===== config.mk =====
export PLATFORM = ihp-sg13g2
export DESIGN_NAME = uart_tx_arbiter
export DESIGN_NICKNAME = d
export VERILOG_FILES = /design/src/rtl/uart_tx_arbiter.sv
export SDC_FILE = /design/constraint.sdc
export NUM_CORES = 1
export LEC_CHECK = 0
export BUFFER_PORTS_ARGS = -buffer_cell sg13g2_buf_2
export CORE_MARGIN = 24
export CORE_UTILIZATION = 50
export DETAILED_ROUTE_END_ITERATION = 8
export PLACE_DENSITY = 0.76
export SLEW_MARGIN = 20
export SYNTH_ARGS = -nofsm -noshare
export SYNTH_HDL_FRONTEND = slang
export SYNTH_SLANG_ARGS = --single-unit
export TNS_END_PERCENT = 50

===== constraint.sdc =====
create_clock -name i_Clock -period 1.15 [get_ports i_Clock]
set_input_delay 0.115 -clock i_Clock [delete_from_list [all_inputs] [get_ports i_Clock]]
set_output_delay 0.115 -clock i_Clock [all_outputs]
set_load 0.01 [all_outputs]

===== src/rtl/uart_tx_arbiter.sv =====
// Round-robin arbiter sharing one UART transmitter between NUM_REQ byte sources, packet-granular.
// Latency: request in IDLE -> Tx_DV/Ack next cycle; watchdogs abort hung transfers or stalled owners.
module uart_tx_arbiter #(
    parameter int NUM_REQ      = 2,
    parameter int TIMEOUT_CLKS = 65535,
    parameter int HOLD_CLKS    = 10416
) (
    input  logic                 i_Clock,
    input  logic                 i_Reset,
    input  logic [NUM_REQ-1:0]   i_Req,
    input  logic [NUM_REQ-1:0]   i_Last,
    input  logic [8*NUM_REQ-1:0] i_Byte,
    output logic [NUM_REQ-1:0]   o_Ack,
    output logic [NUM_REQ-1:0]   o_Grant,
    output logic                 o_Tx_DV,
    output logic [7:0]           o_Tx_Byte,
    input  logic                 i_Tx_Done,
    output logic                 o_Busy,
    output logic                 o_Timeout
);
    localparam int IW   = $clog2(NUM_REQ);
    localparam int MAXC = (TIMEOUT_CLKS > HOLD_CLKS) ? TIMEOUT_CLKS : HOLD_CLKS;
    localparam int CW   = $clog2(MAXC + 1);
    localparam logic [CW-1:0] TO_LAST   = CW'(TIMEOUT_CLKS - 1);
    localparam logic [CW-1:0] HOLD_LAST = CW'(HOLD_CLKS - 1);

    typedef enum logic [1:0] {IDLE, LOAD, WAIT_DONE, HOLD} state_t;

    state_t              state, state_nx;
    logic [IW-1:0]       owner, owner_nx, ptr, ptr_nx, winner, idx, sel;
    logic                win_vld, last_q, timeout_nx, load_en;
    logic [NUM_REQ-1:0]  grant_nx;
    logic [CW-1:0]       cnt;
    logic [7:0]          byte_sel;

    // Rotating search starting just after the last owner.
    always_comb begin
        winner  = '0;
        win_vld = 1'b0;
        idx     = ptr;
        for (int i = 0; i < NUM_REQ; i++) begin
            idx = (idx == IW'(NUM_REQ - 1)) ? '0 : idx + IW'(1);
            if (!win_vld && i_Req[idx]) begin
                winner  = idx;
                win_vld = 1'b1;
            end
        end
    end

    always_comb begin
        state_nx   = state;
        owner_nx   = owner;
        ptr_nx     = ptr;
        grant_nx   = o_Grant;
        timeout_nx = 1'b0;
        case (state)
            IDLE: begin
                if (win_vld) begin
                    state_nx = LOAD;
                    owner_nx = winner;
                    grant_nx = NUM_REQ'(1) << winner;
                end
            end
            LOAD: state_nx = WAIT_DONE;
            WAIT_DONE: begin
                if (i_Tx_Done) begin
                    if (last_q) begin
                        state_nx = IDLE;
                        grant_nx = '0;
                        ptr_nx   = owner;
                    end else begin
                        state_nx = HOLD;
                    end
                end else if (cnt == TO_LAST) begin
                    state_nx   = IDLE;
                    grant_nx   = '0;
                    ptr_nx     = owner;
                    timeout_nx = 1'b1;
                end
            end
            HOLD: begin
                if (i_Req[owner]) begin
                    state_nx = LOAD;
                end else if (cnt == HOLD_LAST) begin
                    state_nx   = IDLE;
                    grant_nx   = '0;
                    ptr_nx     = owner;
                    timeout_nx = 1'b1;
                end
            end
            default: state_nx = IDLE;
        endcase
    end

    // Byte is captured on the edge entering LOAD so it is valid alongside Tx_DV.
    always_comb begin
        sel      = (state == IDLE) ? winner : owner;
        load_en  = (state_nx == LOAD) && (state != LOAD);
        byte_sel = '0;
        for (int k = 0; k < NUM_REQ; k++) begin
            if (sel == IW'(k)) byte_sel = i_Byte[8*k +: 8];
        end
    end

    always_ff @(posedge i_Clock or posedge i_Reset) begin
        if (i_Reset) begin
            state     <= IDLE;
            owner     <= '0;
            ptr       <= IW'(NUM_REQ - 1);
            o_Grant   <= '0;
            o_Tx_Byte <= '0;
            o_Timeout <= 1'b0;
            last_q    <= 1'b0;
            cnt       <= '0;
        end else begin
            state     <= state_nx;
            owner     <= owner_nx;
            ptr       <= ptr_nx;
            o_Grant   <= grant_nx;
            o_Timeout <= timeout_nx;
            if (load_en) o_Tx_Byte <= byte_sel;
            if (state == LOAD) last_q <= i_Last[owner];
            if ((state_nx != state) || (state == IDLE) || (state == LOAD))
                cnt <= '0;
            else
                cnt <= cnt + CW'(1);
        end
    end

    assign o_Tx_DV = (state == LOAD);
    assign o_Ack   = (state == LOAD) ? o_Grant : '0;
    assign o_Busy  = (state != IDLE);
endmodule


==> results of run 1 <==
## metal layers
| layer | part of all wire [%] | up-vias | wire length (um) |
|---|---|---|---|
| Metal2 | 58 | 668 | 3540 |
| Metal3 | 39 | 29 | 2410 |
| Metal5 | 0 | - | 0 |
| Metal1 | - | 769 | - |
| Metal4 | 3.0 | 0 | 185 |
## report_power, final
| part | switching, mW | total [mW] | internal [mW] |
|---|---|---|---|
| Sequential | 0.107 | 2.01 | 1.90 |
| Combinational | 0.627 | 1.41 | 0.780 |
| Clock | 0.278 | 0.632 | 0.354 |
## logic make-up after synthesis
logic type	after synthesis
flops	32
buf+inv	16
xor+xnor	14
simple gates	69
mux	19
compound gates	17
## flip-flops by register name (all words and copies together) (netlist names)
register	flops
cnt	16
o_Tx_Byte	8
o_Grant	2
state	2
last_q	1
o_Timeout	1
owner	1
ptr	1
## layout make-up
| type | instances | area, um2 | area share, % |
|---|---|---|---|
| Multi-Input combinational cell | 119 | 1450 | 36.5 |
| Timing Repair Buffer | 82 | 724 | 18.2 |
| Clock buffer | 16 | 181 | 4.55 |
| Sequential cell | 32 | 1580 | 39.6 |
| Inverter | 9 | 49.0 | 1.23 |
## stage by stage
stage / instances / power, mW / utilization, % / setup WS [ns]
4_1_cts: 255 / 3.99 / 65.4 / -0.0208
3_3_place_gp: 232 / 3.29 / 61.1 / -0.0187
2_1_floorplan: 167 / 2.97 / - / -0.00919
6_report: 258 / 4.05 / 66.6 / -0.0414
3_5_place_dp: 232 / 3.32 / 61.1 / -0.0405
5_1_grt: 258 / 4.25 / 66.6 / -0.145
## path summary, 6_finish.rpt
kind / from / to / slack, ns / depth (start not counted)
max reg2reg: cnt[6] / cnt[15] / -0.04 / 6
max: cnt[6] / cnt[15] / -0.04 / 6
min in group asynchronous: i_Reset / cnt[0] / 0.18 / 2
max in group asynchronous: i_Reset / o_Grant[0] / 0.66 / 3
min reg2reg: o_Tx_Byte[6] / o_Tx_Byte[6] / 0.32 / 1
min: i_Last[0] / last_q / 0.14 / 3
## layout by cell type, fill, tap and decap left out
cell type  instances
nor3_2             1
buf_4             11
or2_1              2
inv_1              9
nor3_1             2
xor2_1             8
a21o_1             3
a21oi_2            2
nor4_2             4
nand2_1           13
nand3b_1           3
dfrbpq_2           6
nand2b_1           7
buf_2             45
or3_2              1
or4_1              1
dfrbpq_1          26
xnor2_1            6
buf_8              2
a22oi_1            1
and2_1             4
o21ai_1            5
nor2_2            15
buf_1             40
mux2_1            19
a221oi_1           2
nand4_1            3
nor2b_2            2
and3_1             1
a21oi_1            4
nor2_1             5
nand3_1            5
## tightest hold or removal path: cells and delay by family
family	cells	cell delay (ns)
compound gates	2	0.15
buf+inv	1	0.06
## repair_timing
action,CTS,global route
gates cloned,0,0
resized for setup,10,15
pin swaps,13,14
setup buffers,7,3
setup endpoints to repair,28,32
==> impl_metrics.csv, run 1 <==
group,metric,value,unit
route,routedWlPerCell,23.8,um
synth,synthTopCellsByArea,"dfrbpq_1, mux2_1, xor2_1",
route,drt-vias-per-instance,5.68,
route,num_vias,1466,
global_routing,grt_use_metal4,0,%
critical_path,critPathLaunchType,"register",
critical_path,cp-end-kind,"register",
synth,synth_common_cells,"dfrbpq_1, mux2_1, nand2_1",
synth,seq_area_frac_synth,49.8,%
sta,setup_viol,19,
sta,worst_pin_slew,0.238,ns
global_routing,grt_usage,5.34,%
cts,clock-sinks,32,
cts,cts-root-buf,"buf_4",
placement,port_buffers,37,
global_routing,grt_max_degree,9,
placement,dp_hpwl,4590,um
sta,drv_fanout,0,
floorplan,num_io_pins,38,
cts,cts_tree,"built",
route,dr.pass1.iters,4,
status,violations,"setup timing",
synth,synth_compound_area_share,5.65,%
synth,synth_warnings,1,
synth,syn_area,0.00315,mm2
sta,setup_tns,-0.526,ns
route,drt_iter0_markers,113,
status,status,"finished with violations",
route,routed_wl,6130,um
floorplan,dieWidth,127,um
synth,yosysMostFrequentCell,"dfrbpq_1",
sta,fin_ws,-0.0414,ns
floorplan,die-area,0.0162,mm2
route,remaining_drc_errors,0,
run,cap_viol_max_count,0,
placement,placed_cell_area,0.00366,mm2
cts,cts-htree-levels,3,
global_routing,use_metal2,14.3,%
global_routing,gr-total-overflow,0,
floorplan,rows,20,
critical_path,crit_family,"simple AND/OR/NAND/NOR gates",
hold_path,hold_path_class,"in -> reg",
synth,synth_xor_area_share,6.46,%
synth,synthFlopType,"dfrbpq_1",
sta,whs,0.137,ns
synth,synth_comb_area_leader,"simple AND/OR/NAND/NOR gates",
floorplan,die_h,127,um
layout,drive_gt1_share,34.5,%
power,power_leakage,147,nW
floorplan,nWellTaps,0,
critical_path,worst-path-max-fanout,6,
global_routing,antenna_found_initial,0,
layout,fillers,304,
sta,slew_viol_final,0,
sta,fin_crit_sh,104,%
synth,yosys.area_share.simple,21.9,%
floorplan,start_util,52.5,%
critical_path,arrival,1.29,ns
cts,cts_buffers,9,
placement,gp_congestion,0.543,
synth,avgSynthCellArea,18.8,um2
synth,syn-num-nets,190,
sta,period_needed,1.19,ns
cts,ctsHoldBuffers,0,
sta,timing.fmax,839,MHz
critical_path,crit_buf_inv,1,
synth,synth-seq-cells,32,
global_routing,grt_pass1_vias,1518,
synth,netlist_instances,167,
layout,diodes,0,
route,postRouteAntennaNets,0,
floorplan,design.core.area,0.00599,mm2
synth,synth_area_leader_cell,"dfrbpq_1",
synth,synth.distinct_cells,31,
layout,syn_to_final_growth,26.7,%
cts,clk_latency,0.22,ns
layout,nNetsFinal,276,
cts,clk_pin_slew,0.04,ns
sta,relSlewSlack,90.5,%
layout,fin_area,0.00399,mm2
synth,synth_mux_area_share,11.0,%
sta,rsz0062_at_grt,"true",
global_routing,grt.busiest_layer,"Metal2",
critical_path,worst_path_max_delay_cell,"or4_1",
power,power.density,1010,mW/mm2
cts,cts_buffer_depth,2,
sta,finalHoldViolations,0,
global_routing,metal3_usage,7.79,%
critical_path,worstSetupPathType,"reg -> reg",
global_routing,grt_pass1_wl,9500,um
synth,synth_top_area_share,49.8,%
power,ir_drop,4120,uV
sta,finClkSkew,0.00490,ns
critical_path,worstPathCellList,"or4_1 > nor4_2 > a21oi_1 > o21ai_1 > buf_4 > nor2_1",
critical_path,critPathRequiredTime,1.25,ns
critical_path,cp_slowest_stage_delay,0.22,ns
No activity file was read; power rests on OpenSTA's default activity.
==> run 2: changes to the inputs <==
BUFFER_PORTS_ARGS = default   (was -buffer_cell sg13g2_buf_2)
CORE_UTILIZATION = 25   (was 50)
DONT_BUFFER_PORTS = 1   (was default)
PLACE_DENSITY = 0.38   (was 0.76)
RECOVER_POWER = 100   (was default)
==> impl_metrics.csv, run 2 (synthesis gave the netlist of run 1 again) <==
group,metric,value,unit
route,remaining_drc_errors,0,
sta,fin_crit_sh,106,%
power,ir_drop,8430,uV
placement,post-place-ws,-0.0928,ns
global_routing,antenna_found_initial,0,
cts,clk_pin_slew,0.04,ns
route,routed_wl,6170,um
critical_path,worst-path-max-fanout,3,
sta,relSlewSlack,90.6,%
global_routing,grt_pass1_wl,9620,um
layout,syn_to_final_growth,15.7,%
layout,final_common_cell,"buf_1",
critical_path,critPathRequiredTime,1.26,ns
cts,cts_buffers,9,
layout,final_cell_mix,"buf_1, dfrbpq_1, mux2_1",
route,drt_iter0_markers,52,
hold_path,hold_path_class,"in -> reg",
floorplan,die_h,160,um
sta,finClkSkew,0.00337,ns
cts,cts_buffer_depth,2,
layout,fin_util,29.7,%
status,violations,"setup timing",
sta,finalHoldViolations,0,
sta,fin_ws,-0.0654,ns
run,cap_viol_max_count,0,
route,metal2Wirelength,3340,um
sta,slew_viol_final,0,
route,wl_metal3,2810,um
route,drt-vias-per-instance,5.91,
floorplan,num_io_pins,38,
global_routing,grt_max_degree,9,
floorplan,rows,29,
layout,nNetsFinal,240,
cts,cts_tree,"built",
layout,drive_gt1_share,19.4,%
placement,port_buffers,0,
placement,dp_hpwl,4780,um
floorplan,start_util,25.7,%
global_routing,gr-total-overflow,0,
route,routedWlPerCell,27.8,um
cts,clock-sinks,32,
placement,placed_cells,202,
layout,diodes,0,
sta,setup_tns,-0.437,ns
sta,drv_fanout,0,
placement,placed_cell_area,0.00340,mm2
floorplan,nWellTaps,0,
layout,fillers,841,
route,num_vias,1311,
placement,gp_congestion,0.556,
layout,largest_register_ffs,16,
floorplan,design.core.area,0.0123,mm2
sta,whs,0.0473,ns
sta,timing.fmax,823,MHz
power,p_total,3.88,mW
critical_path,arrival,1.33,ns
global_routing,grt_pass1_vias,1408,
floorplan,dieWidth,160,um
power,power.density,1070,mW/mm2
global_routing,grt_usage,3.43,%
route,route.metal4.wl,17,um
layout,fin_cells,222,
cts,cts-root-buf,"buf_4",
layout,reg_top3,"cnt x16, o_Tx_Byte x8",
sta,setup_viol,24,
critical_path,critPathLaunchType,"register",
sta,worst_pin_slew,0.236,ns
power,power_leakage,549,nW
status,status,"finished with violations",
route,highest_layer,"Metal4",
layout,fin_area,0.00364,mm2
floorplan,die-area,0.0257,mm2
critical_path,cp-end-kind,"register",
layout,largest_register,"cnt",
cts,cts-htree-levels,3,
route,postRouteAntennaNets,0,
critical_path,worstSetupPathType,"reg -> reg",
sta,rsz0062_at_grt,"true",
sta,period_needed,1.22,ns
route,dr.pass1.iters,4,
cts,clk_latency,0.22,ns
## run 2: layout make-up
cell class              count  area [um2]  share of cell area [%]
clock buffers              16         181                    4.98
inverters                   9        49.0                    1.35
multi-input cells         119        1420                    39.0
flip-flops and latches     32        1580                    43.3
repair buffers             46         414                    11.4
## run 2: worst max-delay path, cell delays in order, from the launching register on
cell,delay (ns)
dfrbpq_2,0.19
or4_1,0.21
nor4_2,0.14
nand3b_1,0.14
a221oi_1,0.22
mux2_1,0.20
## run 2: what timing repair did
item / CTS / global route
setup buffers: 4 / 1
setup endpoints to repair: 26 / 32
hold buffers: 0 / 0
gates cloned: 0 / 0
gates resized for setup: 4 / 9
pin swaps: 8 / 4
## run 2: power breakdown
group,internal [mW],switching (mW)
sequential,1.90,0.173
combinational,0.672,0.492
clock,0.354,0.288
## run 2: worst paths after layout
path                       cells past startpoint  startpoint  slack [ns]            to
max                                            5      cnt[6]       -0.07           ptr
min                                            2    i_Req[1]        0.05    o_Grant[1]
max reg2reg                                    5      cnt[6]       -0.07           ptr
min reg2reg                                    2     cnt[11]        0.34       cnt[11]
max in group asynchronous                      3     i_Reset        0.50        cnt[2]
min in group asynchronous                      1     i_Reset        0.14  o_Tx_Byte[0]
## run 2: layer usage
layer   track usage, %  vias up
Metal1               -      699
Metal2            8.37      602
Metal3            5.64       10
Metal4               0        0
Metal5               0        -
==> run 3: changes to the inputs <==
CORE_MARGIN = 25   (was 24)
==> impl_metrics.csv, run 3 (synthesis gave the netlist of run 1 again) <==
group,metric,value,unit
cts,cts_buffer_depth,2,
layout,largest_register,"cnt",
floorplan,die_h,162,um
placement,post-place-ws,-0.132,ns
layout,fin_area,0.00372,mm2
critical_path,critPathRequiredTime,1.26,ns
sta,setup_viol,28,
layout,fin_cells,228,
status,violations,"setup timing",
cts,clk_pin_slew,0.04,ns
global_routing,grt_pass1_wl,9960,um
floorplan,dieWidth,162,um
route,routedWlPerCell,27.4,um
run,cap_viol_max_count,0,
global_routing,grt_usage,3.53,%
global_routing,antenna_found_initial,0,
power,p_sw,0.954,mW
floorplan,num_io_pins,38,
sta,drv_fanout,0,
route,drt_iter0_markers,55,
hold_path,hold_path_class,"in -> reg",
sta,relSlewSlack,90.7,%
global_routing,grt_pass1_vias,1496,
power,ir_drop,7650,uV
sta,period_needed,1.26,ns
critical_path,critPathLaunchType,"register",
sta,timing.fmax,792,MHz
power,seqPwrFrac,54.2,%
critical_path,worst-path-max-fanout,8,
power,p_comb_share,29.2,%
route,dr.pass1.iters,4,
power,clock_power_share,16.6,%
critical_path,worstSetupPathType,"reg -> reg",
sta,finClkSkew,0.00399,ns
sta,slew_viol_final,0,
global_routing,gr-total-overflow,0,
hold_path,holdPathStages,2,
layout,nNetsFinal,246,
sta,worst_pin_slew,0.232,ns
route,routed_wl,6250,um
layout,final_common_cell,"buf_1",
placement,placed_cells,202,
floorplan,design.core.area,0.0122,mm2
cts,cts-htree-levels,3,
floorplan,rows,29,
critical_path,rr_worst_depth,8,
cts,ctsHoldBuffers,0,
cts,clock-sinks,32,
placement,gp_congestion,0.556,
cts,cts_buffers,9,
critical_path,arrival,1.37,ns
status,status,"finished with violations",
route,wl_metal3,3010,um
route,metal2Wirelength,3220,um
global_routing,grt_max_degree,9,
layout,drive_gt1_share,23.2,%
power,swShare,24.8,%
cts,cts-root-buf,"buf_4",
critical_path,cp-end-kind,"register",
power,power.density,1030,mW/mm2
cts,cts_tree,"built",
power,p_total,3.85,mW
placement,port_buffers,0,
sta,setup_tns,-2.39,ns
sta,fin_crit_sh,110,%
layout,syn_to_final_growth,18.4,%
placement,placed_cell_area,0.00339,mm2
floorplan,die-area,0.0263,mm2
layout,largest_register_ffs,16,
layout,final_cell_mix,"buf_1, dfrbpq_1, mux2_1",
route,route.metal4.wl,25,um
power,internal-power,2.89,mW
route,drt-vias-per-instance,5.86,
layout,diodes,0,
power,power_leakage,541,nW
layout,reg_top3,"cnt x16, o_Tx_Byte x8",
placement,dp_hpwl,4820,um
route,remaining_drc_errors,0,
sta,fin_ws,-0.113,ns
route,num_vias,1335,
floorplan,nWellTaps,0,
route,postRouteAntennaNets,0,
cts,clk_latency,0.22,ns
sta,rsz0062_at_grt,"true",
floorplan,start_util,25.8,%
sta,finalHoldViolations,0,
## run 3: changes by cell type in the layout (fill, tap and decap cells not counted), sizes merged
cell / delta
buf: +6
## run 3: layout make-up
type	instances	area (um2)
inverter	9	49.0
fill	835	8480
multi-input combinational	119	1450
sequential	32	1580
timing repair buffer	52	464
clock buffer	16	181
## run 3: metrics by stage
step / hold slack [ns] / utilization (%)
final: 0.0492 / 30.5
after global routing: 0.0546 / 30.5
after CTS: 0.0478 / 30.1
after detailed placement: 0.276 / 27.8
after global placement: 0.291 / 27.8
after floorplan: 0.246 / -
## run 3: worst paths after layout
check / start / endpoint / slack, ns
max: cnt[14] / o_Tx_Byte[2] / -0.11
min: i_Req[1] / o_Grant[1] / 0.05
max reg2reg: cnt[14] / o_Tx_Byte[2] / -0.11
min reg2reg: ptr / ptr / 0.33
max in group asynchronous: i_Reset / ptr / 0.66
min in group asynchronous: i_Reset / cnt[7] / 0.19
## run 3: worst max-delay path, cell delays in order (launching register included)
cell and delay (ns):
dfrbpq_1 0.19, nand3_1 0.10, buf_1 0.10, nor4_2 0.17, a221oi_1 0.15, buf_1 0.10
a21o_1 0.12, buf_8 0.09, mux2_1 0.13
## run 3: timing repair
action | 4_1_cts | 5_1_grt
setup endpoints to repair | 28 | 33
hold endpoints to repair | 0 | 0
resized for setup | 11 | 10
setup buffers | 9 | 3
pin swaps | 19 | 8
gates cloned | 0 | 0
## run 3: power by group through the flow
stage | registers (mW) | logic [mW] | clock network (mW)
floorplan | 2.03 | 0.938 | 0
global placement | 2.11 | 1.10 | 0
detailed placement | 2.11 | 1.10 | 0
CTS | 2.09 | 1.14 | 0.663
global route | 2.12 | 1.24 | 0.718
finish | 2.09 | 1.12 | 0.637
## run 3: routing by layer
layer | vias up | GRT usage (%) | share of wire [%]
Metal5 | - | 0 | 0
Metal1 | 720 | - | -
Metal4 | 0 | 0 | 0.40
Metal2 | 610 | 8.59 | 51
Metal3 | 5 | 5.82 | 48
